File: src/rtl/cpu_clk_ctrl.sv
// CPU clock-enable controller: free-run / single-step / halt.
// Ports: clk, rst, clk_cpu_in, run_sw, step_btn, halt -> cpu_en, cycle_cnt, mode.
module cpu_clk_ctrl #(
  parameter logic [31:0] DEBOUNCE_CYCLES = 32'd1000000
) (
  input  logic        clk,
  input  logic        rst,
  input  logic        clk_cpu_in,
  input  logic        run_sw,
  input  logic        step_btn,
  input  logic        halt,
  output logic        cpu_en,
  output logic [31:0] cycle_cnt,
  output logic [1:0]  mode
);

  typedef enum logic [1:0] {
    STOP      = 2'b00,
    RUN       = 2'b01,
    STEP_WAIT = 2'b10,
    HALTED    = 2'b11
  } state_t;

  state_t state, state_n;

  logic run_q1, run_s;
  logic step_q1, step_s;
  logic [31:0] db_cnt;
  logic step_db, step_db_q;
  logic [1:0] sync_vld;
  logic armed;
  logic clk_hist;
  logic step_req, tick;
  logic en_n;

  always_ff @(posedge clk or posedge rst) begin
    if (rst) begin
      run_q1  <= 1'b0;
      run_s   <= 1'b0;
      step_q1 <= 1'b0;
      step_s  <= 1'b0;
    end else begin
      run_q1  <= run_sw;
      run_s   <= run_q1;
      step_q1 <= step_btn;
      step_s  <= step_q1;
    end
  end

  // armed: a press only counts once the button has been
  // seen released after reset, so a button held through
  // reset never yields a step.
  always_ff @(posedge clk or posedge rst) begin
    if (rst) begin
      db_cnt    <= '0;
      step_db   <= 1'b0;
      step_db_q <= 1'b0;
      sync_vld  <= '0;
      armed     <= 1'b0;
    end else begin
      step_db_q <= step_db;
      sync_vld  <= {sync_vld[0], 1'b1};
      if (sync_vld[1] && !step_s && !step_db)
        armed <= 1'b1;
      if (step_s == step_db) begin
        db_cnt <= '0;
      end else if (db_cnt == DEBOUNCE_CYCLES - 32'd1) begin
        step_db <= step_s;
        db_cnt  <= '0;
      end else begin
        db_cnt <= db_cnt + 32'd1;
      end
    end
  end

  always_ff @(posedge clk or posedge rst) begin
    if (rst) clk_hist <= 1'b0;
    else     clk_hist <= clk_cpu_in;
  end

  assign step_req = step_db & ~step_db_q & armed;
  assign tick     = clk_cpu_in & ~clk_hist;

  always_comb begin
    state_n = state;
    en_n    = 1'b0;
    unique case (state)
      STOP: begin
        if (step_req) begin
          en_n    = 1'b1;
          state_n = STEP_WAIT;
        end else if (run_s) begin
          state_n = RUN;
        end
      end
      STEP_WAIT: begin
        if (!step_db) state_n = STOP;
      end
      RUN: begin
        if (!run_s) state_n = STOP;
        else        en_n    = tick;
      end
      HALTED: begin
        if (!halt && !run_s) state_n = STOP;
      end
      default: state_n = STOP;
    endcase
    if (halt) begin
      state_n = HALTED;
      en_n    = 1'b0;
    end
  end

  always_ff @(posedge clk or posedge rst) begin
    if (rst) begin
      state  <= STOP;
      cpu_en <= 1'b0;
    end else begin
      state  <= state_n;
      cpu_en <= en_n;
    end
  end

  always_ff @(posedge clk or posedge rst) begin
    if (rst)         cycle_cnt <= '0;
    else if (cpu_en) cycle_cnt <= cycle_cnt + 32'd1;
  end

  assign mode = state;

endmodule

File: config.mk
export PLATFORM = ihp-sg13g2
export DESIGN_NAME = cpu_clk_ctrl
export DESIGN_NICKNAME = d
export VERILOG_FILES = /design/src/rtl/cpu_clk_ctrl.sv
export SDC_FILE = /design/constraint.sdc
export NUM_CORES = 1
export LEC_CHECK = 0
export BUFFER_PORTS_ARGS = -buffer_cell sg13g2_buf_1
export CORE_UTILIZATION = 50
export CTS_BUF_LIST = sg13g2_buf_8
export CTS_CLUSTER_SIZE = 8
export DETAILED_ROUTE_END_ITERATION = 10
export PLACE_DENSITY = 0.72
export SYNTH_ARGS = -nofsm -noshare
export SYNTH_HDL_FRONTEND = slang
export SYNTH_SLANG_ARGS = --single-unit
File: constraint.sdc
create_clock -name clk -period 2 [get_ports clk]
set_clock_uncertainty 0.1 [all_clocks]
set_input_delay 0.2 -clock clk [delete_from_list [all_inputs] [get_ports clk]]
set_output_delay 0.2 -clock clk [all_outputs]
set_load 0.005 [all_outputs]
Yosys cells after proc, flatten, opt, wreduce, memory -nomap -nowiden. Cells that the tools add are included. W data, S select, Z words.

Word-level logic and storage cells: 53. Register bits: 77. Input port bits: 6.

Reductions and logical operators: 10. Eq/ne operators: 9. Add/subtract/negate cells: 2. Bitwise operators: 6. Mux-type cells: 13.

Operator list (number): $add A32 B1 Y32 const B (2); $mux W32 (2); $eq A32 B20 Y1 const B (1); $mux W2 (6); $ne A3 B3 Y1 const B (3); $pmux W2 S4 (1); $eq A2 B2 Y1 const B (2); $logic_not A1 Y1 (4); $ne A4 B4 Y1 const B (1); $reduce_and A4 Y1 (1); $and A1 B1 Y1 (3); $logic_and A1 B1 Y1 (3); $mux W1 (3); $not A1 Y1 (3); $eq A2 B1 Y1 const B (1); $logic_not A2 Y1 (1); $pmux W1 S2 (1); $reduce_and A2 Y1 (1); $eq A1 B1 Y1 (1).

Logic depth before layout (Yosys ltp). Gate-level depths: netlist (run 1).

Depth after elaboration: 6. Mapped depth: 7. Mapped depth without buffers: 5.

Worst setup path after synthesis (run 1). Ideal clock, no wire load.

Kind: register to register. From: register cpu_en. To: register cycle_cnt[27]. Setup slack: 0.650 ns. Stages on the path, launching flop included: 8. Clock period less this slack: 1.350 ns. Arrival time: 1.127 ns. Cell sequence: dfrbpq_1 nand4_1 nor3_2 and3_1 buf_8 buf_8 nand4_1 xnor2_1.

RTL lines: from (decl) (line 12) `output logic cpu_en,`; from (signal assigned) (line 120) `cpu_en <= en_n;`; to (signal assigned) (line 126) `else if (cpu_en) cycle_cnt <= cycle_cnt + 32'd1;`; to (decl) (line 13) `output logic [31:0] cycle_cnt,`.

==> metrics.txt, run 1 <==
WL/cell=between 20 and 25 um; Post-DRT Antenna Nets=0; final period utilization=84.6%; setup violators final=0; vias in the first global route=2484; Post-route DRC=0; GRT overflow=0; max-slew violation count=0; Tap Count=0; HPWL after DPL=6.57 mm; Total Power Consumption=about 3200 uW; Nets=395; Distinct cells, synth=26; clock sinks=77; CTS Buf Count=17; Setup crit start=cpu_en$_DFF_PP0_; via count=approximately 2300; cell at the root of the clock tree=buf_8; Worst Hold Class=input port to flop; syn avg cell area=20.1 um2; Std-Cell Rows=29; num ports=41; RePlAce Congestion=0.479; Syn Nets=about 320; Max clock buf depth=2; CP required=2.00 ns; R2R setup slack=0.31 ns; share of layout cells above drive strength 1=5.38%; RSZ-0062 raised after global routing=no; core box area=12200 um2; Design Area, Final=between 7000 and 8000 um2; Internal=2770 uW; Critical Path Sink Type=flop; max-fanout violation count=1; outcome=complete, but fails checks; most frequent cells in the layout=77 x dfrbpq_1, 61 x buf_1, 36 x nor2_1, 35 x xnor2_1, 26 x nand3_1; R2R depth=6; largest net degree at the start of global routing=17; critical path class=flop to flop; Rel. slew slack=84.6%; Final Hold Viols=0; leading cell type in the layout, fill and taps excluded=dfrbpq_1; worst-margin pin slew=0.386 ns; crit-path max FO=7; PortBufs=40; P_sw=448 uW; Fin Setup TNS=0 ns; synthesized area=6280 um2; Die Ht=147 um; power per cell area=452 nW/um2; Synth Warn #=1; WP data arrival=around 1.7 ns; Seq pwr share=66.6%; Die Area=between 20000 and 25000 um2; all-layer global routing usage=6.07%; worst skew pair latency=0.22 ns; CTS tree=done; drt first-iter violations=118; register area share after synthesis=60.1%; Primary FF master, synth=dfrbpq_1; Max Cap Viol=0; max frequency=0.591 GHz; Worst-path clk slew=0.03 ns; dpl cell area=6640 um2; Crit Reg-Reg Endpoint=cycle_cnt[26]$_DFFE_PP0P_; die boundary width=147 um; Synth Instances=313; Yosys reg bits=between 70 and 80; Setup Buffers After CTS=0; logic gate share of total power=under 10%; first-pass GRT wire length=15.0 mm; Tmin final=1.69 ns; Area growth, synth to finish=13.1%; type of origin of the critical path=flop; Worst R2R Start=cpu_en$_DFF_PP0_; Pleak=0.353 uW; failing checks=fanout limit; Starting Density=51.4%; H-tree depth=4; Clock power frac=31.2%; switching part of the total=13.9%; initial antenna violation count=0; ant diodes=0; CP endpoint=cycle_cnt[26]$_DFFE_PP0P_; worst vdd ir=0.00972 V; Total Wirelength=8.78 mm; vias per cell=5.94; detailed-router iteration count before antenna repair=4
[how the worst min path moves through the flow]
stage	from	endpoint	cells past startpoint
6_report	halt	cpu_en$_DFF_PP0_	2
4_1_cts	halt	cpu_en$_DFF_PP0_	2
3_5_place_dp	run_q1$_DFF_PP0_	run_s$_DFF_PP0_	0
5_1_grt	halt	cpu_en$_DFF_PP0_	2
2_1_floorplan	run_q1$_DFF_PP0_	run_s$_DFF_PP0_	0
3_3_place_gp	run_q1$_DFF_PP0_	run_s$_DFF_PP0_	0
[metrics by stage]
| stage | util [%] | hold WS (ns) | std cells | worst slack, ns |
|---|---|---|---|---|
| 6_report | 58.2 | 0.0347 | 390 | 0.308 |
| 5_1_grt | 58.2 | 0.0237 | 390 | 0.148 |
| 4_1_cts | 58.2 | 0.0267 | 390 | 0.311 |
| 3_5_place_dp | 54.4 | 0.0842 | 367 | 0.331 |
| 3_3_place_gp | 54.4 | 0.0840 | 367 | 0.434 |
| 2_1_floorplan | - | 0.0836 | 313 | 0.154 |
[Yosys cell counts, types with 2 or more instances]
library cell	number	share of area [%]
inv_1	9	0.78
xnor2_1	35	8.1
xor2_1	24	5.5
a21o_1	3	0.61
buf_1	5	0.58
a21oi_1	5	0.72
or3_1	4	0.81
nor4_2	2	0.69
nand2_1	22	2.5
and3_1	7	1.4
and2_1	7	1.0
buf_8	2	0.75
nor2_1	36	4.2
nand2b_1	3	0.43
nor4_1	5	0.87
nand3_1	26	3.8
dfrbpq_1	77	60
nor3_1	6	0.87
and4_1	4	0.92
o21ai_1	5	0.72
nand4_1	21	3.6
[flip-flops by register name (all words and copies together), names as in the netlist]
signal	count
step_s	1
sync_vld	2
mode	2
db_cnt	32
armed	1
step_q1	1
run_s	1
step_db_q	1
step_db	1
clk_hist	1
cpu_en	1
run_q1	1
cycle_cnt	32
[repair_timing]
item	CTS	global route
resized for setup	0	0
hold endpoints to repair	3	0
hold buffers	3	0
[power by group through the flow]
stage	clock (uW)	sequential (uW)	combinational (uW)
2_1_floorplan	0	2160	35.1
5_1_grt	1090	2140	81.1
6_report	1000	2140	70.7
3_5_place_dp	0	2160	70.0
3_3_place_gp	0	2150	70.0
4_1_cts	1030	2140	74.1
[cell type report]
type / count / area (um2)
sequential: 77 / 3770
tie: 1 / 7.26
timing repair buffer: 65 / 501
inverter: 9 / 49.0
fill: 648 / 5100
multi-input combinational: 218 / 2360
clock inverter: 3 / 16.3
clock buffer: 17 / 401
[layer usage]
metal | routed length (um) | track usage (%) | vias up
Metal4 | 82 | 0 | 0
Metal1 | - | - | 1285
Metal3 | 3700 | 9.04 | 26
Metal2 | 4990 | 16.1 | 1006
Metal5 | 0 | 0 | -
[cells by family (layout without fill, tap and decap cells)]
kind of cell	Yosys count	in the layout	synth area share, %
AO/OA/AOI/OAI	13	13	2.05
XOR/XNOR	59	59	13.6
buffers and inverters	17	94	2.25
flip-flops	77	77	60.1
multiplexers	1	1	0.289
other	1	1	0.116
AND/OR/NAND/NOR	145	145	21.6
[critical path: stages (launching register included)]
cell and delay [ns]:
dfrbpq_1 0.24, nand4_1 0.26, nor3_2 0.23, and3_1 0.26
buf_1 0.19, nand4_1 0.17, xnor2_1 0.13
Note: power is estimated with default switching activity, not from simulation.
==> inputs of run 2 (changes only) <==
PLACE_DENSITY = 0.75   (was 0.72)
clock period = 1.55 ns   (was 2 ns; I/O delays follow)
==> metrics.txt, run 2 (synthesis gave the netlist of run 1 again) <==
crit-path max FO=6; CTS tree=done; clock sinks=77; dpl cell area=6700 um2; HPWL after DPL=6.73 mm; Nets=around 410; RSZ-0062 raised after global routing=no; Post-route DRC=0; type of origin of the critical path=flop; Metal2 WL=5.11 mm; critical path class=flop to flop; worst skew pair latency=0.22 ns; most frequent cells in the layout=77 x dfrbpq_1, 69 x buf_1, 36 x nor2_1, 35 x xnor2_1, 26 x nand3_1; Std-Cell Rows=29; setup violators final=0; Critical Path Sink Type=flop; drt first-iter violations=around 120; vias in the first global route=2550; Tmin final=~1.4 ns; Clock power frac=31.1%; via count=2408; CTS Buf Count=17; final period utilization=90.8%; max-slew violation count=0; H-tree depth=4; RePlAce Congestion=around 0.47; core box area=12200 um2; worst vdd ir=about 0.0077 V; WP data arrival=1.41 ns; num ports=41; GRT overflow=0; Tap Count=0; vias per cell=5.98; R2R depth=6; Rel. slew slack=88.1%; P_sw=571 uW; largest net degree at the start of global routing=17; Max Cap Viol=0; Worst-path clk slew=0.03 ns; Metal4 wire len=roughly 110 um; Pleak=0.348 uW; power per cell area=approximately 570 nW/um2; R2R setup slack=0.14 ns; CP required=approximately 1.6 ns; detailed-router iteration count before antenna repair=4; Largest regs=cycle_cnt: 32 flops, db_cnt: 32 flops; die boundary width=about 150 um; Seq pwr share=around two thirds; initial antenna violation count=0; Final Hold Viols=0; CP endpoint=cycle_cnt[31]$_DFFE_PP0P_; all-layer global routing usage=6.09%; Die Ht=147 um; Area growth, synth to finish=14.9%; logic gate share of total power=2.2%; outcome=complete, but fails checks; ant diodes=0; Internal=3570 uW; max frequency=0.711 GHz; max-fanout violation count=1; Setup crit start=cycle_cnt[3]$_DFFE_PP0P_; leading cell type in the layout, fill and taps excluded=dfrbpq_1; share of layout cells above drive strength 1=~6.5%; PortBufs=40; switching part of the total=approximately 14%; Worst R2R Start=cycle_cnt[3]$_DFFE_PP0P_; WL/cell=22.3 um; Worst Hold Class=input port to asynchronous set/reset pin; worst-margin pin slew=0.298 ns; Detail Route Metal3 WL=3.79 mm; cell at the root of the clock tree=buf_8; Design Area, Final=about 7200 um2; Starting Density=51.4%; failing checks=fanout limit; Post-DRT Antenna Nets=0; first-pass GRT wire length=between 15 and 20 mm; Max clock buf depth=2; Crit Reg-Reg Endpoint=cycle_cnt[31]$_DFFE_PP0P_; Fin Setup TNS=0 ns; Total Wirelength=9.01 mm; top layer in use=Metal4; Die Area=between 20000 and 25000 um2
-- run 2: power groups by stage --
stage | combinational (uW) | sequential [uW] | clock [uW]
floorplan | 45.4 | 2780 | 0
global placement | 85.9 | 2780 | 0
detailed placement | 86.8 | 2790 | 0
CTS | 93.3 | 2760 | 1320
global route | 103 | 2770 | 1400
finish | 91.0 | 2760 | 1290
-- run 2: layer usage --
layer	track usage, %	vias up
Metal1	-	1311
Metal2	15.9	1063
Metal4	0	0
Metal3	9.25	34
Metal5	0	-
-- run 2: worst min-delay path by stage --
stage	start	endpoint	slack, ns	cells past startpoint
6_report	rst	sync_vld[0]$_DFF_PP0_	0.08	2
5_1_grt	rst	step_q1$_DFF_PP0_	0.08	2
4_1_cts	rst	sync_vld[0]$_DFF_PP0_	0.07	2
3_5_place_dp	step_q1$_DFF_PP0_	step_s$_DFF_PP0_	0.08	0
3_3_place_gp	step_q1$_DFF_PP0_	step_s$_DFF_PP0_	0.08	0
2_1_floorplan	run_q1$_DFF_PP0_	run_s$_DFF_PP0_	0.08	0
-- run 2: cell type report --
| cell class | count | area, um2 |
|---|---|---|
| fill | 637 | 4990 |
| sequential | 77 | 3770 |
| multi-input combinational | 218 | 2360 |
| timing repair buffer | 78 | 611 |
| clock buffer | 17 | 401 |
| inverter | 9 | 50.8 |
| clock inverter | 3 | 16.3 |
| tie | 1 | 7.26 |
-- run 2: repair_timing --
| action | in CTS | in global routing |
|---|---|---|
| hold buffers | 4 | 0 |
| endpoints found under the setup margin | 0 | 9 |
| resized for setup | 0 | 1 |
| hold endpoints to repair | 4 | 0 |
| setup buffers | 0 | 4 |
-- run 2: critical path, stage by stage, from the launching register on --
cell and delay (ns):
dfrbpq_1 0.25, nand4_1 0.18, nor3_2 0.14, and3_1 0.19, buf_1 0.16, nand4_1 0.14, xnor2_1 0.12
-- run 2: stage by stage --
step	hold slack, ns	setup WS [ns]	util (%)	instances	total power (uW)
3_3_place_gp	0.0846	0.152	54.9	375	2870
2_1_floorplan	0.0836	0.200	-	313	2830
4_1_cts	0.0731	0.0583	58.8	399	4180
3_5_place_dp	0.0842	0.0754	54.9	375	2870
6_report	0.0847	0.143	59.1	403	4140
5_1_grt	0.0776	0.00766	59.1	403	4270
==> inputs of run 3 (changes only) <==
CORE_UTILIZATION = 53   (was 50)
PLACE_DENSITY = 0.79   (was 0.75)
==> metrics.txt, run 3 (synthesis gave the netlist of run 1 again) <==
all-layer global routing usage=6.87%; failing checks=fanout limit; GRT overflow=0; PortBufs=40; Final Hold Viols=0; Max clock buf depth=2; WL/cell=~23 um; most used cell, CP=nand4_1; PnR worst setup slack=0.118 ns; core box area=11500 um2; outcome=complete, but fails checks; fillers=around 550; cell at the root of the clock tree=buf_8; Critical Path Sink Type=flop; R2R depth=6; max-slew violation count=0; share of layout cells above drive strength 1=just under 7%; Nets=around 400; num ports=41; most frequent cells in the layout=77 x dfrbpq_1, 69 x buf_1, 36 x nor2_1, 35 x xnor2_1, 26 x nand3_1; RSZ-0062 raised after global routing=yes; CTS Buf Count=17; worst skew pair latency=0.23 ns; initial antenna violation count=0; clock sinks=77; worst-margin pin slew=0.358 ns; Area growth, synth to finish=15.3%; dpl cell area=6720 um2; type of origin of the critical path=flop; Core Util, Final=63.1%; pre-CTS worst setup slack=0.105 ns; critical path class=flop to flop; CP required=1.56 ns; Die Ht=~140 um; vias in the first global route=2533; drt first-iter violations=169; Starting Density=54.7%; Worst-path clk slew=0.03 ns; Total Power Consumption=4150 uW; Tap Count=0; max frequency=0.698 GHz; Post-route DRC=0; crit-path max FO=6; CTS tree=done; Largest regs=cycle_cnt: 32 flops, db_cnt: 32 flops; max-fanout violation count=1; ant diodes=0; CP peak stage delay=0.24 ns; Die Area=20700 um2; CP max-delay cell=dfrbpq_1; leading cell type in the layout, fill and taps excluded=dfrbpq_1; detailed-router iteration count before antenna repair=4; vias per cell=around 6.1; die boundary width=144 um; worst vdd ir=0.00500 V; Rel. slew slack=a little under nine tenths; Std-Cell Rows=28; setup violators final=0; RePlAce Congestion=0.465; via count=2452; Hold Slack=0.0776 ns; HPWL after DPL=6.95 mm; Post-DRT Antenna Nets=0; Design Area, Final=7240 um2; Max Cap Viol=0; H-tree depth=4; Worst Hold Class=input port to asynchronous set/reset pin; power per cell area=about 570 nW/um2; Pleak=0.307 uW; WP data arrival=roughly 1.4 ns; largest net degree at the start of global routing=17; final period utilization=92.4%; first-pass GRT wire length=between 15 and 20 mm; CP Cell Sequence=nand4_1 > nor3_2 > and3_1 > buf_1 > nand4_1 > xnor2_1; Total Wirelength=9.43 mm; Tmin final=around 1.4 ns
-- run 3: cell count changes in the layout (fill, tap and decap cells not counted) --
cell    delta
nor4_1     -1
buf_4      +1
nor4_2     +1
-- run 3: critical path: cells and delay by family, from the launching register on --
| kind | cells | cell delay [ns] |
|---|---|---|
| xor gates and xnor gates | 1 | 0.11 |
| and+or+nand+nor | 4 | 0.73 |
| DFF | 1 | 0.24 |
| buffers and inverters | 1 | 0.13 |
-- run 3: what timing repair did --
item                       in CTS  in global routing
setup endpoints to repair       0                 14
resized for setup               0                  3
setup buffers                   0                  3
hold buffers                    4                  0
hold endpoints to repair        4                  0
-- run 3: stage by stage --
step	setup TNS, ns	instances
floorplan	0	313
global placement	0	377
detailed placement	0	377
CTS	0	401
global route	-0.0109	404
finish	0	404
-- run 3: metal layers --
| layer | wire length, um | global-route usage [%] | up-vias |
|---|---|---|---|
| Metal2 | 5540 | 18.3 | 1099 |
| Metal4 | 144 | 0 | 0 |
| Metal3 | 3750 | 10.1 | 39 |
| Metal5 | 0 | 0 | - |
| Metal1 | - | - | 1314 |
-- run 3: final cells by class --
cell class              count  area (um2)  share of cell area, %
clock buffers              17         401                   5.54
repair buffers             79         626                   8.64
tie cells                   1        7.26                  0.100
multi-input cells         218        2370                   32.7
inverters                   9        50.8                  0.701
flip-flops and latches     77        3770                   52.1
clock inverters             3        16.3                  0.225
-- run 3: path summary, 6_finish.rpt --
kind / start / endpoint / slack (ns)
worst max register to register: cycle_cnt[3]$_DFFE_PP0P_ / cycle_cnt[24]$_DFFE_PP0P_ / 0.12
worst max-delay path: cycle_cnt[3]$_DFFE_PP0P_ / cycle_cnt[24]$_DFFE_PP0P_ / 0.12
worst min-delay path: rst / db_cnt[2]$_DFF_PP0_ / 0.08
max in group asynchronous: rst / cycle_cnt[16]$_DFFE_PP0P_ / 0.77
worst min register to register: step_q1$_DFF_PP0_ / step_s$_DFF_PP0_ / 0.09
min in group clk: step_q1$_DFF_PP0_ / step_s$_DFF_PP0_ / 0.09
-- run 3: report_power, final --
part / switching [uW] / internal, uW / total (uW)
Combinational: 54.7 / 38.3 / 93.0
Sequential: 32.4 / 2730 / 2760
Clock: 497 / 802 / 1300
